**src/rtl/uart_tx_fifo_if.sv**
```systemverilog
// uart_tx_fifo_if: producer write port plus transmitter status and serial line
interface uart_tx_fifo_if #(parameter int FIFO_DEPTH = 16);
  logic wr_en;
  logic [7:0] wr_data;
  logic full;
  logic [$clog2(FIFO_DEPTH):0] fifo_count;
  logic overflow;
  logic busy;
  logic tx_out;
  modport master(output wr_en, wr_data, input full, fifo_count, overflow, busy, tx_out);
  modport slave(input wr_en, wr_data, output full, fifo_count, overflow, busy, tx_out);
endinterface

```
**src/rtl/uart_tx_fifo.sv**
```systemverilog
// uart_tx_fifo: FIFO-buffered UART transmitter, 8N/8E/8O with 1 or 2 stop bits, LSB first
module uart_tx_fifo #(
  parameter int NUM_CYCLES_PER_BIT = 10417,
  parameter int FIFO_DEPTH = 16,
  parameter int PARITY_EN = 1,
  parameter int PARITY_ODD = 0,
  parameter int STOP_BITS = 1
) (
  input logic clk,
  input logic rst,
  uart_tx_fifo_if.slave bus
);
  localparam int AW = $clog2(FIFO_DEPTH);
  localparam int CW = AW + 1;
  localparam int TW = $clog2(NUM_CYCLES_PER_BIT + 1);
  typedef enum logic [2:0] {IDLE, START, DATA, PARITY, STOP} state_t;
  state_t state_q, state_d;
  logic [TW-1:0] timer_q, timer_d;
  logic [2:0] idx_q, idx_d;
  logic [7:0] shift_q, shift_d;
  logic par_q, par_d;
  logic tx_q, tx_d;
  logic busy_q, full_q, ovf_q;
  logic [CW-1:0] cnt_q, cnt_d;
  logic [AW-1:0] wr_ptr_q, rd_ptr_q;
  logic [7:0] mem [FIFO_DEPTH];
  logic [7:0] head;
  logic push, pop, bit_end;
  assign head = mem[rd_ptr_q];
  assign push = bus.wr_en && !full_q;
  assign pop = (state_q == IDLE) && (cnt_q != '0);
  assign bit_end = timer_q == TW'(NUM_CYCLES_PER_BIT - 1);
  assign cnt_d = cnt_q + CW'(push) - CW'(pop);
  always_comb begin
    state_d = state_q;
    timer_d = (state_q == IDLE || bit_end) ? '0 : timer_q + TW'(1);
    idx_d = idx_q;
    shift_d = shift_q;
    par_d = par_q;
    case (state_q)
      IDLE: if (pop) begin
        state_d = START;
        shift_d = head;
        par_d = ^head ^ (PARITY_ODD != 0);
        idx_d = '0;
      end
      START: if (bit_end) state_d = DATA;
      DATA: if (bit_end) begin
        shift_d = shift_q >> 1;
        idx_d = idx_q + 3'd1;
        if (idx_q == 3'd7) begin
          state_d = (PARITY_EN != 0) ? PARITY : STOP;
          idx_d = '0;
        end
      end
      PARITY: if (bit_end) state_d = STOP;
      STOP: if (bit_end) begin
        idx_d = idx_q + 3'd1;
        if (idx_q == 3'(STOP_BITS - 1)) begin
          state_d = IDLE;
          idx_d = '0;
        end
      end
      default: state_d = IDLE;
    endcase
    // line level follows the state being entered so tx_out stays a plain register
    tx_d = (state_d == START) ? 1'b0 :
           (state_d == DATA) ? shift_d[0] :
           (state_d == PARITY) ? par_d : 1'b1;
  end
  always_ff @(posedge clk) begin
    if (push) mem[wr_ptr_q] <= bus.wr_data;
  end
  always_ff @(posedge clk or posedge rst) begin
    if (rst) begin
      state_q <= IDLE;
      timer_q <= '0;
      idx_q <= '0;
      shift_q <= '0;
      par_q <= 1'b0;
      tx_q <= 1'b1;
      busy_q <= 1'b0;
      full_q <= 1'b0;
      ovf_q <= 1'b0;
      cnt_q <= '0;
      wr_ptr_q <= '0;
      rd_ptr_q <= '0;
    end else begin
      state_q <= state_d;
      timer_q <= timer_d;
      idx_q <= idx_d;
      shift_q <= shift_d;
      par_q <= par_d;
      tx_q <= tx_d;
      busy_q <= (state_d != IDLE) || (cnt_d != '0);
      full_q <= cnt_d == CW'(FIFO_DEPTH);
      ovf_q <= bus.wr_en && full_q;
      cnt_q <= cnt_d;
      wr_ptr_q <= wr_ptr_q + AW'(push);
      rd_ptr_q <= rd_ptr_q + AW'(pop);
    end
  end
  assign bus.tx_out = tx_q;
  assign bus.busy = busy_q;
  assign bus.full = full_q;
  assign bus.overflow = ovf_q;
  assign bus.fifo_count = cnt_q;
endmodule
```
**src/flat_wrapper.sv**
```systemverilog
// flat-port wrapper written by rule: the top's interface ports become plain ports
module uart_tx_fifo_flat 
#(
  parameter int NUM_CYCLES_PER_BIT = 10417,
  parameter int FIFO_DEPTH = 16,
  parameter int PARITY_EN = 1,
  parameter int PARITY_ODD = 0,
  parameter int STOP_BITS = 1
)
  (clk, rst, bus_wr_en, bus_wr_data, bus_full, bus_fifo_count, bus_overflow, bus_busy, bus_tx_out);
  uart_tx_fifo_if #(.FIFO_DEPTH(FIFO_DEPTH)) bus_i ();
  input logic clk;
  input logic rst;
  input wire logic [$bits(bus_i.wr_en)-1:0] bus_wr_en;
  input wire logic [$bits(bus_i.wr_data)-1:0] bus_wr_data;
  output wire logic [$bits(bus_i.full)-1:0] bus_full;
  output wire logic [$bits(bus_i.fifo_count)-1:0] bus_fifo_count;
  output wire logic [$bits(bus_i.overflow)-1:0] bus_overflow;
  output wire logic [$bits(bus_i.busy)-1:0] bus_busy;
  output wire logic [$bits(bus_i.tx_out)-1:0] bus_tx_out;
  assign bus_i.wr_en = bus_wr_en;
  assign bus_i.wr_data = bus_wr_data;
  assign bus_full = bus_i.full;
  assign bus_fifo_count = bus_i.fifo_count;
  assign bus_overflow = bus_i.overflow;
  assign bus_busy = bus_i.busy;
  assign bus_tx_out = bus_i.tx_out;
  uart_tx_fifo #(.NUM_CYCLES_PER_BIT(NUM_CYCLES_PER_BIT), .FIFO_DEPTH(FIFO_DEPTH), .PARITY_EN(PARITY_EN), .PARITY_ODD(PARITY_ODD), .STOP_BITS(STOP_BITS)) u_core (.clk(clk), .rst(rst), .bus(bus_i));
endmodule
```
**config.mk**
```make
export PLATFORM = ihp-sg13g2
export DESIGN_NAME = uart_tx_fifo_flat
export DESIGN_NICKNAME = d
export VERILOG_FILES = /design/src/rtl/uart_tx_fifo_if.sv /design/src/rtl/uart_tx_fifo.sv /design/src/flat_wrapper.sv
export SDC_FILE = /design/constraint.sdc
export NUM_CORES = 1
export LEC_CHECK = 0
export BUFFER_PORTS_ARGS = -buffer_cell sg13g2_buf_1
export CORE_ASPECT_RATIO = 1.25
export CORE_MARGIN = 20
export CORE_UTILIZATION = 42
export DETAILED_ROUTE_END_ITERATION = 6
export RECOVER_POWER = 25
export SLEW_MARGIN = 40
export SYNTH_ARGS = -nofsm -noshare
export SYNTH_HDL_FRONTEND = slang
export SYNTH_SLANG_ARGS = --single-unit
```
**constraint.sdc**
```tcl
create_clock -name clk -period 2.5 [get_ports clk]
set_input_delay 0.625 -clock clk [delete_from_list [all_inputs] [get_ports clk]]
set_output_delay 0.625 -clock clk [all_outputs]
set_load 0.05 [all_outputs]
```
# After elaboration in Yosys (flattened, before gate mapping)
# Memories as Yosys holds them, arrays and structs flattened.
# Cells that the tools add are included.
[totals]
regBits = 46
ramBits = 128
memories = 1
[op_classes]
n_eq_ne = 13
mux = 25
n_reduce_logical = 16
add_sub_neg = 6
[memory_table]
columns = ["name", "words", "word_bits", "read_ports", "rd_clocked_by_memory_dff", "write_ports", "line", "source"]
rows = [
  ["u_core.mem", 16, 8, 1, 0, 1, "uart_tx_fifo.sv:26", "logic [7:0] mem [FIFO_DEPTH];"],
]
[op_table]
columns = ["op", "count"]
rows = [
  ["3-bit 2-to-1 mux", 12],
  ["8-bit 2-to-1 mux", 2],
  ["8-bit case mux with 2 select lines", 1],
  ["3-bit case mux with 5 select lines", 1],
  ["14-bit by 1-bit adder with 14-bit output, second input constant", 1],
  ["14-bit == test, second input constant", 1],
  ["14-bit 2-to-1 mux", 1],
  ["3-bit by 2-bit == test with 1-bit output, second input constant", 4],
  ["5-bit nonzero test", 2],
  ["3-bit case mux with 3 select lines", 1],
  ["4-bit by 1-bit adder with 4-bit output", 2],
  ["8-bit XOR reduction", 1],
  ["1-bit 2-to-1 mux", 7],
  ["3-bit by 1-bit == test with 1-bit output, second input constant", 2],
  ["3-bit == test, second input constant", 2],
  ["3-bit logical NOT", 2],
  ["2-bit by 1-bit != test with 1-bit output, second input constant", 3],
  ["3-bit nonzero test", 2],
  ["5-bit by 1-bit adder with 5-bit output", 1],
  ["5-bit == test, second input constant", 1],
  ["5-bit by 1-bit subtractor with 5-bit output", 1],
  ["4-bit AND reduction", 1],
  ["3-bit by 1-bit adder with 3-bit output, second input constant", 1],
  ["1-bit logical AND", 3],
  ["other kinds (4)", 5],
]

# Logic depth before layout (Yosys ltp)
# Gate-level depths: netlist of run 1.
[depth]
depth_word = 8
mapped_depth = 10
mapped_depth_nobuf = 7

# Least setup slack after synthesis of run 1
# Ideal clock, no wire load.
[synth_timing]
kind = "input port to flip-flop"
from = "input bus_wr_en"
to = "memory u_core.mem[7][7]"
cell_stages = 7
setup_ns = 0.122
path_slack_ns = 0.913
path_buffers = 3
arrival_time_ns = 1.465
path_cell_list = "nor2b_1 > buf_2 > nand3_1 > buf_1 > nor2_1 > buf_2 > mux2_1"
[synth_between]
elab_chain_cells = 3
[synth_rtl]
columns = ["item", "line", "source"]
rows = [
  ["from (decl)", "flat_wrapper.sv:14", "input wire logic [$bits(bus_i.wr_en)-1:0] bus_wr_en;"],
  ["1-bit logical AND", "uart_tx_fifo.sv:30", "assign push = bus.wr_en && !full_q;"],
  ["1-bit 2-to-1 mux", "uart_tx_fifo.sv:72", "if (push) mem[wr_ptr_q] <= bus.wr_data;"],
  ["1-bit 2-to-1 mux (not written as such)", "uart_tx_fifo.sv:72", ""],
  ["to (decl)", "uart_tx_fifo.sv:26", ""],
]
# Every way passes these cells.

# Final worst setup path of run 1
[layout_timing]
from = "register u_core.rd_ptr_q[0]"
to = "register u_core.par_q"
[layout_between]
elab_chain_cells = 4
[layout_rtl]
columns = ["item", "line", "source"]
rows = [
  ["from (decl)", "uart_tx_fifo.sv:25", "logic [AW-1:0] wr_ptr_q, rd_ptr_q;"],
  ["from (signal assigned)", "uart_tx_fifo.sv:100", "rd_ptr_q <= rd_ptr_q + AW'(pop);"],
  ["memory 16 x 8 bit", "-", ""],
  ["8-bit XOR reduction", "uart_tx_fifo.sv:44", "par_d = ^head ^ (PARITY_ODD != 0);"],
  ["1-bit 2-to-1 mux", "uart_tx_fifo.sv:41", "IDLE: if (pop) begin"],
  ["1-bit 2-to-1 mux", "uart_tx_fifo.sv:40", "case (state_q)"],
  ["via u_core.par_d", "uart_tx_fifo.sv:21", "logic par_q, par_d;"],
  ["to (signal assigned)", "uart_tx_fifo.sv:93", "par_q <= par_d;"],
  ["to (decl)", "uart_tx_fifo.sv:21", ""],
]
# The timed path passes the listed nets, and every way through them passes these cells.
# A chain may end at the register's enable or synchronous reset.

==> results.md, run 1 <==
| Step | Metric | This run |
| --- | --- | --- |
| worst setup path | Slack of the worst reg-to-reg path | 0.68 ns |
| drt | First-pass detailed-route iteration total | 4 |
| die | Height of the die | 251.0 um |
| worst setup path | Type of destination of the critical path | register |
| sta | Pins over their fanout limit | 1 |
| power | Power density cells | 650.5 nW/um^2 |
| placed design | Placed cell count | 772 |
| clock network | Post-CTS sizing | 0 |
| worst setup path | Crit path top cell by count | sg13g2_xnor2_1 |
| finish | NumNets Final | 834 |
| logic synthesis | Number of register bits inferred by synthesis | 174 |
| sta | Tmin final | 1.816 ns |
| sta | Slew HR | 81.67% |
| drt | Initial DRC Count | 211 |
| clock network | Latest clock arrival within the worst-skew pair | 0.37 ns |
| power | Comb pwr share | 23.6% |
| min path | Sink of the worst hold path | u_core.bus.overflow |
| clock network | H-tree levels | 5 |
| global routing | Overall fraction of global-route tracks in use | 6.370% |
| placed design | Placed inst area | 15870 um^2 |
| power | Switching power share of the total | 22.00% |
| logic synthesis | Dominant cell type by area after synthesis | sg13g2_dfrbpq_1 |
| clock network | Clock root buffer | sg13g2_buf_8 |
| sta | Final number of setup-violating endpoints | 0 |
| min path | Hold depth | 1 |
| logic synthesis | Yosys warning total | 1 |
| clock network | Count of hold buffers inserted by post-cts repair | 0 |
| power | Clk pwr share | 24.7% |
| global routing | Via count of the first global-routing pass | 5580 |
| drt | DRC | 0 |
| worst setup path | Worst flop-to-flop path startpoint | u_core.rd_ptr_q[0] |
| drt | Routed length per placed instance | 28.76 um |
| global routing | Global-route wire length before repair | 37.72 mm |
| placed design | HPWL after detailed placement | 17.38 mm |
| power | Switching pwr | 0.002495 W |
| worst setup path | WP buf/inv | 1 |
| worst setup path | Reg2reg path depth | 8 |
| sta | Setup TNS | 0 ns |
| power | Peak VDD IR | 0.008361 V |
| sta | Final setup slack of the worst path | 0.6842 ns |
| sta | Period utilisation layout | 72.63% |
| die | Horiz. Die Dim | 208.8 um |
| worst setup path | Kind of start point of the critical path | register |
| die | Number of tap cells added at floorplan | 0 |
| sta | Final hold slack | 0.3028 ns |
| sta | Final-report hold violation count | 0 |
| worst setup path | Critical path class | register to register |
| die | Top-level port count | 20 |
| clock network | Num CTS Buffers | 49 |
| logic synthesis | Area contributors post-synth | sg13g2_dfrbpq_1 (57%), sg13g2_mux2_1 (16%), sg13g2_mux4_1 (8.2%) |
| worst setup path | Cell family contributing the most delay on the critical path | XOR/XNOR gates |
| worst setup path | CP Cell Sequence | buf_1 -> mux4_1 -> a22oi_1 -> nand2_1 -> xnor2_1 -> xnor2_1 -> xnor2_1 -> a21oi_1 |
| power | Total internal power | 0.008844 W |
| die | Die footprint | 52410 um^2 |
| clock network | CTS tree | done |
| worst setup path | Crit path DAT | 2.06 ns |
| global routing | Antenna violations before repair | 0 |
| min path | HP Class | register to register |
| finish | Number of fill cells in the layout | 1900 |
| min path | Worst hold path startpoint | u_core.bus.full |
| status | Violations in the final reports | fanout limit |
| worst setup path | Required time worst endpoint | 2.74 ns |
| logic synthesis | Yosys cell types | 35 |
| drt | Remaining antenna violation count after routing | 0 |
| power | Static power due to leakage | 1214 nW |
| sta | Setup repair after global routing missed its margin | false |
| sta | Max Freq | 550.7 MHz |
| die | Placeable core area | 35030 um^2 |
| global routing | Global-route congestion overflow total | 0 |
| finish | Ratio of cells with drive above 1 in the final layout | 6.826% |
| die | Rows | 55 |
| sta | Post-route clock skew | 0.006778 ns |
| clock network | Post-CTS clock slew at the launch and capture registers of the worst setup and hold paths | 0.03 ns |
| power | Sequential power share | 51.7% |
| logic synthesis | Area share of the largest cell type after synthesis | 56.99% |
| placed design | Post-place setup slack | 0.4925 ns |
| sta | Max-slew violation count | 0 |
| logic synthesis | Synthesized area | 14960 um^2 |
| placed design | Global placement routability congestion | 0.4929 |
| worst setup path | Terminus of the critical flop-to-flop path | u_core.par_q |
| logic synthesis | Seq/Total Area, Yosys | 56.99% |
| drt | Via count | 5044 |
| placed design | IO Port Bufs | 19 |
| status | Result of the run | complete, but fails checks |
| logic synthesis | Mean instance size in the synthesized netlist | 23.78 um^2 |
| drt | Post-detailed-route via-to-cell ratio | 6.041 |
| clock network | Number of buffers on the longest clock path | 3 |
| worst setup path | Biggest fanout along the worst timing path | 8 |
| clock network | Post-CTS setup buffer count | 0 |
| worst setup path | CP max stage cell | sg13g2_dfrbpq_1 |
| global routing | Largest net degree at the start of global routing | 17 |
| finish | P&R area growth vs syn | 16.55% |
| finish | Post-Layout Cell Count | 835 |
| flow run | Total of max-cap violations | 0 |
| drt | Total length of routed wires | 24.02 mm |
| clock network | Total number of clock tree sinks | 174 |
| die | Starting Density | 42.70% |
| finish | Non-Filler Cell Area, Final | 17430 um^2 |
| logic synthesis | Instance count of the mapped netlist | 629 |
| worst setup path | Launching element of the worst setup path | u_core.rd_ptr_q[0] |
| finish | Antenna Diode Count | 0 |
| worst setup path | Worst stage delay on the critical path | 0.33 ns |
| sta | Slew of the pin with the lowest slew margin | 0.4597 ns |
stage by stage:
| stage | power (W) | util [%] |
|---|---|---|
| 2_1_floorplan | 0.008001 | - |
| 3_3_place_gp | 0.008483 | 45.29 |
| 3_5_place_dp | 0.008568 | 45.29 |
| 4_1_cts | 0.01141 | 49.81 |
| 5_1_grt | 0.01182 | 49.77 |
| 6_report | 0.01134 | 49.77 |
final cells by class:
class	instances	area (um^2)	share of cell area, %
Sequential cell	174	8524	48.90
Inverter	9	48.99	0.2810
Clock buffer	49	1504	8.628
Timing Repair Buffer	76	587.9	3.372
Multi-Input combinational cell	385	5763	33.06
Tie cell	128	929.0	5.329
Clock inverter	14	76.20	0.4371
cell families after synthesis:
logic type      synth area share (%)
simple gates                   8.249
compound gates                 3.233
buf+inv                        4.355
other cells                  0.04852
xor+xnor                       3.203
mux                            23.92
flops                          56.99
power groups by stage:
stage	combinational (W)	clock [W]	sequential [W]
global placement	0.00262	0	0.00586
floorplan	0.00226	0	0.00574
detailed placement	0.00267	0	0.00590
CTS	0.00270	0.00284	0.00587
finish	0.00267	0.00281	0.00586
global route	0.00290	0.00296	0.00596
cells in the mapped netlist, drive strengths merged:
master	n
dfrbpq	174
mux2	130
buf	60
nor2	42
nand2	41
mux4	32
a22oi	25
xnor2	23
nand2b	11
nand3	10
o21ai	10
xor2	10
and2	9
inv	9
nor3	9
a21oi	7
nor2b	6
nor4	4
a21o	3
nand3b	3
nand4	3
and3	2
and4	2
a221oi	1
or2	1
or3	1
tiehi	1
flip-flops by register name, summed over array words and instances (netlist names):
register / cells
u_core.idx_q: 3
u_core.par_q: 1
u_core.shift_q: 8
u_core.bus.fifo_count: 5
u_core.bus.tx_out: 1
u_core.timer_q: 14
u_core.bus.full: 1
u_core.bus.overflow: 1
u_core.bus.busy: 1
u_core.state_q: 3
u_core.wr_ptr_q: 4
u_core.rd_ptr_q: 4
u_core.mem: 128
how the worst max path moves through the flow:
stage / endpoint / slack [ns] / depth (start not counted)
2_1_floorplan: u_core.bus.busy / 0.86 / 1
3_3_place_gp: u_core.mem[15][1] / 0.49 / 6
3_5_place_dp: u_core.mem[15][1] / 0.49 / 6
4_1_cts: u_core.par_q / 0.67 / 9
5_1_grt: u_core.par_q / 0.57 / 8
6_report: u_core.par_q / 0.68 / 8
cells in the final DEF (no fill, tap or decap), types with 16 or more instances in the layout:
cell type,netlist,routed
sg13g2_mux4_1,32,32
sg13g2_tiehi,1,128
sg13g2_a22oi_1,25,25
sg13g2_dfrbpq_1,174,174
sg13g2_buf_1,25,72
sg13g2_inv_1,9,23
sg13g2_xnor2_1,23,23
sg13g2_nand2_1,40,41
sg13g2_nor2_1,39,40
sg13g2_buf_16,0,16
sg13g2_mux2_1,130,130
sg13g2_buf_8,6,35
layer usage:
layer / vias up / wire length, um / global-route usage, %
Metal3: 69 / 9912 / 9.675
Metal2: 2310 / 13430 / 15.94
Metal1: 2657 / - / -
Metal4: 8 / 615 / 0.5582
Metal5: - / 59 / 0
Power figures use the tool's default switching activity.
==> run 2: changes to the inputs <==
==> constraint.sdc (replaced) <==
create_clock -name clk -period 1.7 [get_ports clk]
set_input_delay 0.425 -clock clk [delete_from_list [all_inputs] [get_ports clk]]
set_output_delay 0.425 -clock clk [all_outputs]
set_load 0.05 [all_outputs]
==> run 2 against run 1 <==
The run still ends with fanout limit unresolved. Non-clock buffer count grew 9. Global-route usage about the same. Fmax up 18%. Worst setup slack worse by 0.52 ns. First-iteration DRC count increased by 11%. Combinational power grew 53%. Cell count increased by 1.1%. Sequential share of layout area fell by 0.56 points. Clock power up 48%. Hold slack lost 0.090 ns.
==> results.md, run 2 (synthesis results as in run 1) <==
| Step | Metric | This run |
| --- | --- | --- |
| global routing | Via count of the first global-routing pass | 5624 |
| worst setup path | Critical path class | register to register |
| drt | Remaining antenna violation count after routing | 0 |
| die | Placeable core area | 35030 um^2 |
| finish | Number of fill cells in the layout | 1870 |
| die | Height of the die | 251.0 um |
| sta | Max Freq | 650.2 MHz |
| worst setup path | Kind of start point of the critical path | register |
| global routing | Antenna violations before repair | 0 |
| sta | Final number of setup-violating endpoints | 0 |
| die | Top-level port count | 20 |
| drt | Initial DRC Count | 234 |
| drt | DRC | 0 |
| global routing | Largest net degree at the start of global routing | 17 |
| placed design | Post-place setup slack | 0.02322 ns |
| status | Violations in the final reports | fanout limit |
| die | Number of tap cells added at floorplan | 0 |
| die | Die footprint | 52410 um^2 |
| clock network | Post-CTS clock slew at the launch and capture registers of the worst setup and hold paths | 0.03 ns |
| finish | Top Registers | u_core.mem (128), u_core.timer_q (14), u_core.shift_q (8) |
| drt | WL Metal3 | 9.985 mm |
| clock network | H-tree levels | 5 |
| finish | Non-Filler Cell Area, Final | 17640 um^2 |
| min path | HP Class | input port to register |
| global routing | Global-route congestion overflow total | 0 |
| sta | Final hold slack | 0.2132 ns |
| sta | Final setup slack of the worst path | 0.1621 ns |
| finish | Commonest non-fill, non-tap cell in the layout | sg13g2_dfrbpq_1 |
| finish | P&R area growth vs syn | 17.92% |
| clock network | Num CTS Buffers | 49 |
| clock network | Clock root buffer | sg13g2_buf_8 |
| worst setup path | Worst flop-to-flop path startpoint | u_core.rd_ptr_q[2] |
| sta | Slew HR | 88.15% |
| worst setup path | Biggest fanout along the worst timing path | 8 |
| sta | Setup repair after global routing missed its margin | false |
| clock network | Latest clock arrival within the worst-skew pair | 0.39 ns |
| clock network | CTS tree | done |
| placed design | Placed inst area | 16070 um^2 |
| finish | Max reg flops | 128 |
| sta | Pins over their fanout limit | 1 |
| drt | Post-detailed-route via-to-cell ratio | 6.046 |
| worst setup path | Crit path DAT | 1.79 ns |
| finish | Register bank with the most flops | u_core.mem |
| worst setup path | Launching element of the worst setup path | u_core.rd_ptr_q[2] |
| sta | Post-route clock skew | 0.02452 ns |
| finish | Antenna Diode Count | 0 |
| drt | First-pass detailed-route iteration total | 4 |
| placed design | IO Port Bufs | 19 |
| sta | Slew of the pin with the lowest slew margin | 0.2971 ns |
| flow run | Total of max-cap violations | 0 |
| worst setup path | Type of destination of the critical path | register |
| finish | Ratio of cells with drive above 1 in the final layout | 9.597% |
| power | Power density cells | 955.6 nW/um^2 |
| drt | Amount of wire on Metal4 after detailed routing | 231 um |
| drt | Routed length per placed instance | 28.59 um |
| worst setup path | Required time worst endpoint | 1.95 ns |
| sta | Tmin final | 1.538 ns |
| finish | NumNets Final | 843 |
| min path | Worst hold path startpoint | bus_wr_en |
| sta | Final-report hold violation count | 0 |
| die | Starting Density | 42.70% |
| global routing | Overall fraction of global-route tracks in use | 6.415% |
| sta | Max-slew violation count | 0 |
| power | Peak VDD IR | 0.009310 V |
| placed design | HPWL after detailed placement | 17.67 mm |
| clock network | Post-CTS setup buffer count | 0 |
| clock network | Number of buffers on the longest clock path | 3 |
| drt | Wl on Metal2 | 13.91 mm |
| drt | Via count | 5103 |
| die | Rows | 55 |
| power | Static power due to leakage | 1211 nW |
| placed design | Global placement routability congestion | 0.4632 |
| sta | Period utilisation layout | 90.47% |
| global routing | Global-route wire length before repair | 38.06 mm |
| finish | Top library cells by usage in the layout, fill and taps aside | sg13g2_dfrbpq_1 (173), sg13g2_mux2_1 (130), sg13g2_tiehi (128) |
| sta | Setup TNS | 0 ns |
| die | Horiz. Die Dim | 208.8 um |
| status | Result of the run | complete, but fails checks |
| drt | Total length of routed wires | 24.13 mm |
| clock network | Total number of clock tree sinks | 174 |
-- run 2: layer usage --
layer / up-vias / share of wire, % / GRT usage (%)
Metal5: - / 0 / 0
Metal4: 0 / 0.96 / 0.04229
Metal3: 45 / 41 / 9.502
Metal2: 2379 / 58 / 16.87
Metal1: 2679 / - / -
-- run 2: power by group --
part | internal [W] | switching, W
Combinational | 0.00238 | 0.00170
Clock | 0.00282 | 0.00135
Sequential | 0.00791 | 0.000696
Total | 0.0131 | 0.00374
-- run 2: through the flow --
step | instances | util, % | total power, W
final | 844 | 50.35 | 0.01686
after global routing | 844 | 50.35 | 0.01759
after CTS | 844 | 50.40 | 0.01694
after detailed placement | 781 | 45.89 | 0.01275
after global placement | 781 | 45.89 | 0.01260
after floorplan | 756 | - | 0.01177
-- run 2: layout make-up --
class / count / area (um^2) / share of cell area [%]
multi-input combinational: 385 / 5775 / 32.74
sequential: 174 / 8526 / 48.34
inverter: 9 / 48.99 / 0.2777
timing repair buffer: 85 / 778.4 / 4.413
clock inverter: 14 / 76.20 / 0.4321
tie: 128 / 929.0 / 5.267
clock buffer: 49 / 1504 / 8.528
-- run 2: repair_timing --
| action | 4_1_cts | 5_1_grt |
|---|---|---|
| hold buffers | 0 | 0 |
| gates resized for setup | 0 | 1 |
| setup endpoints to repair | 0 | 1 |
-- run 2: worst max-delay path: stages (launching register included) --
cell,delay (ns)
sg13g2_dfrbpq_2,0.25
sg13g2_buf_8,0.14
sg13g2_mux4_1,0.24
sg13g2_a22oi_1,0.16
sg13g2_nand2_1,0.17
sg13g2_xnor2_1,0.14
sg13g2_xnor2_1,0.12
sg13g2_xnor2_1,0.11
sg13g2_a21oi_1,0.07
-- run 2: path summary, 6_finish.rpt --
check	to	slack (ns)	cells after the start
worst max-delay path	u_core.par_q	0.16	8
worst min-delay path	u_core.bus.overflow	0.21	2
worst max register to register	u_core.par_q	0.16	8
worst min register to register	u_core.bus.overflow	0.30	1
max in group asynchronous	u_core.timer_q[8]	0.77	4
min in group asynchronous	u_core.bus.fifo_count[2]	0.40	2
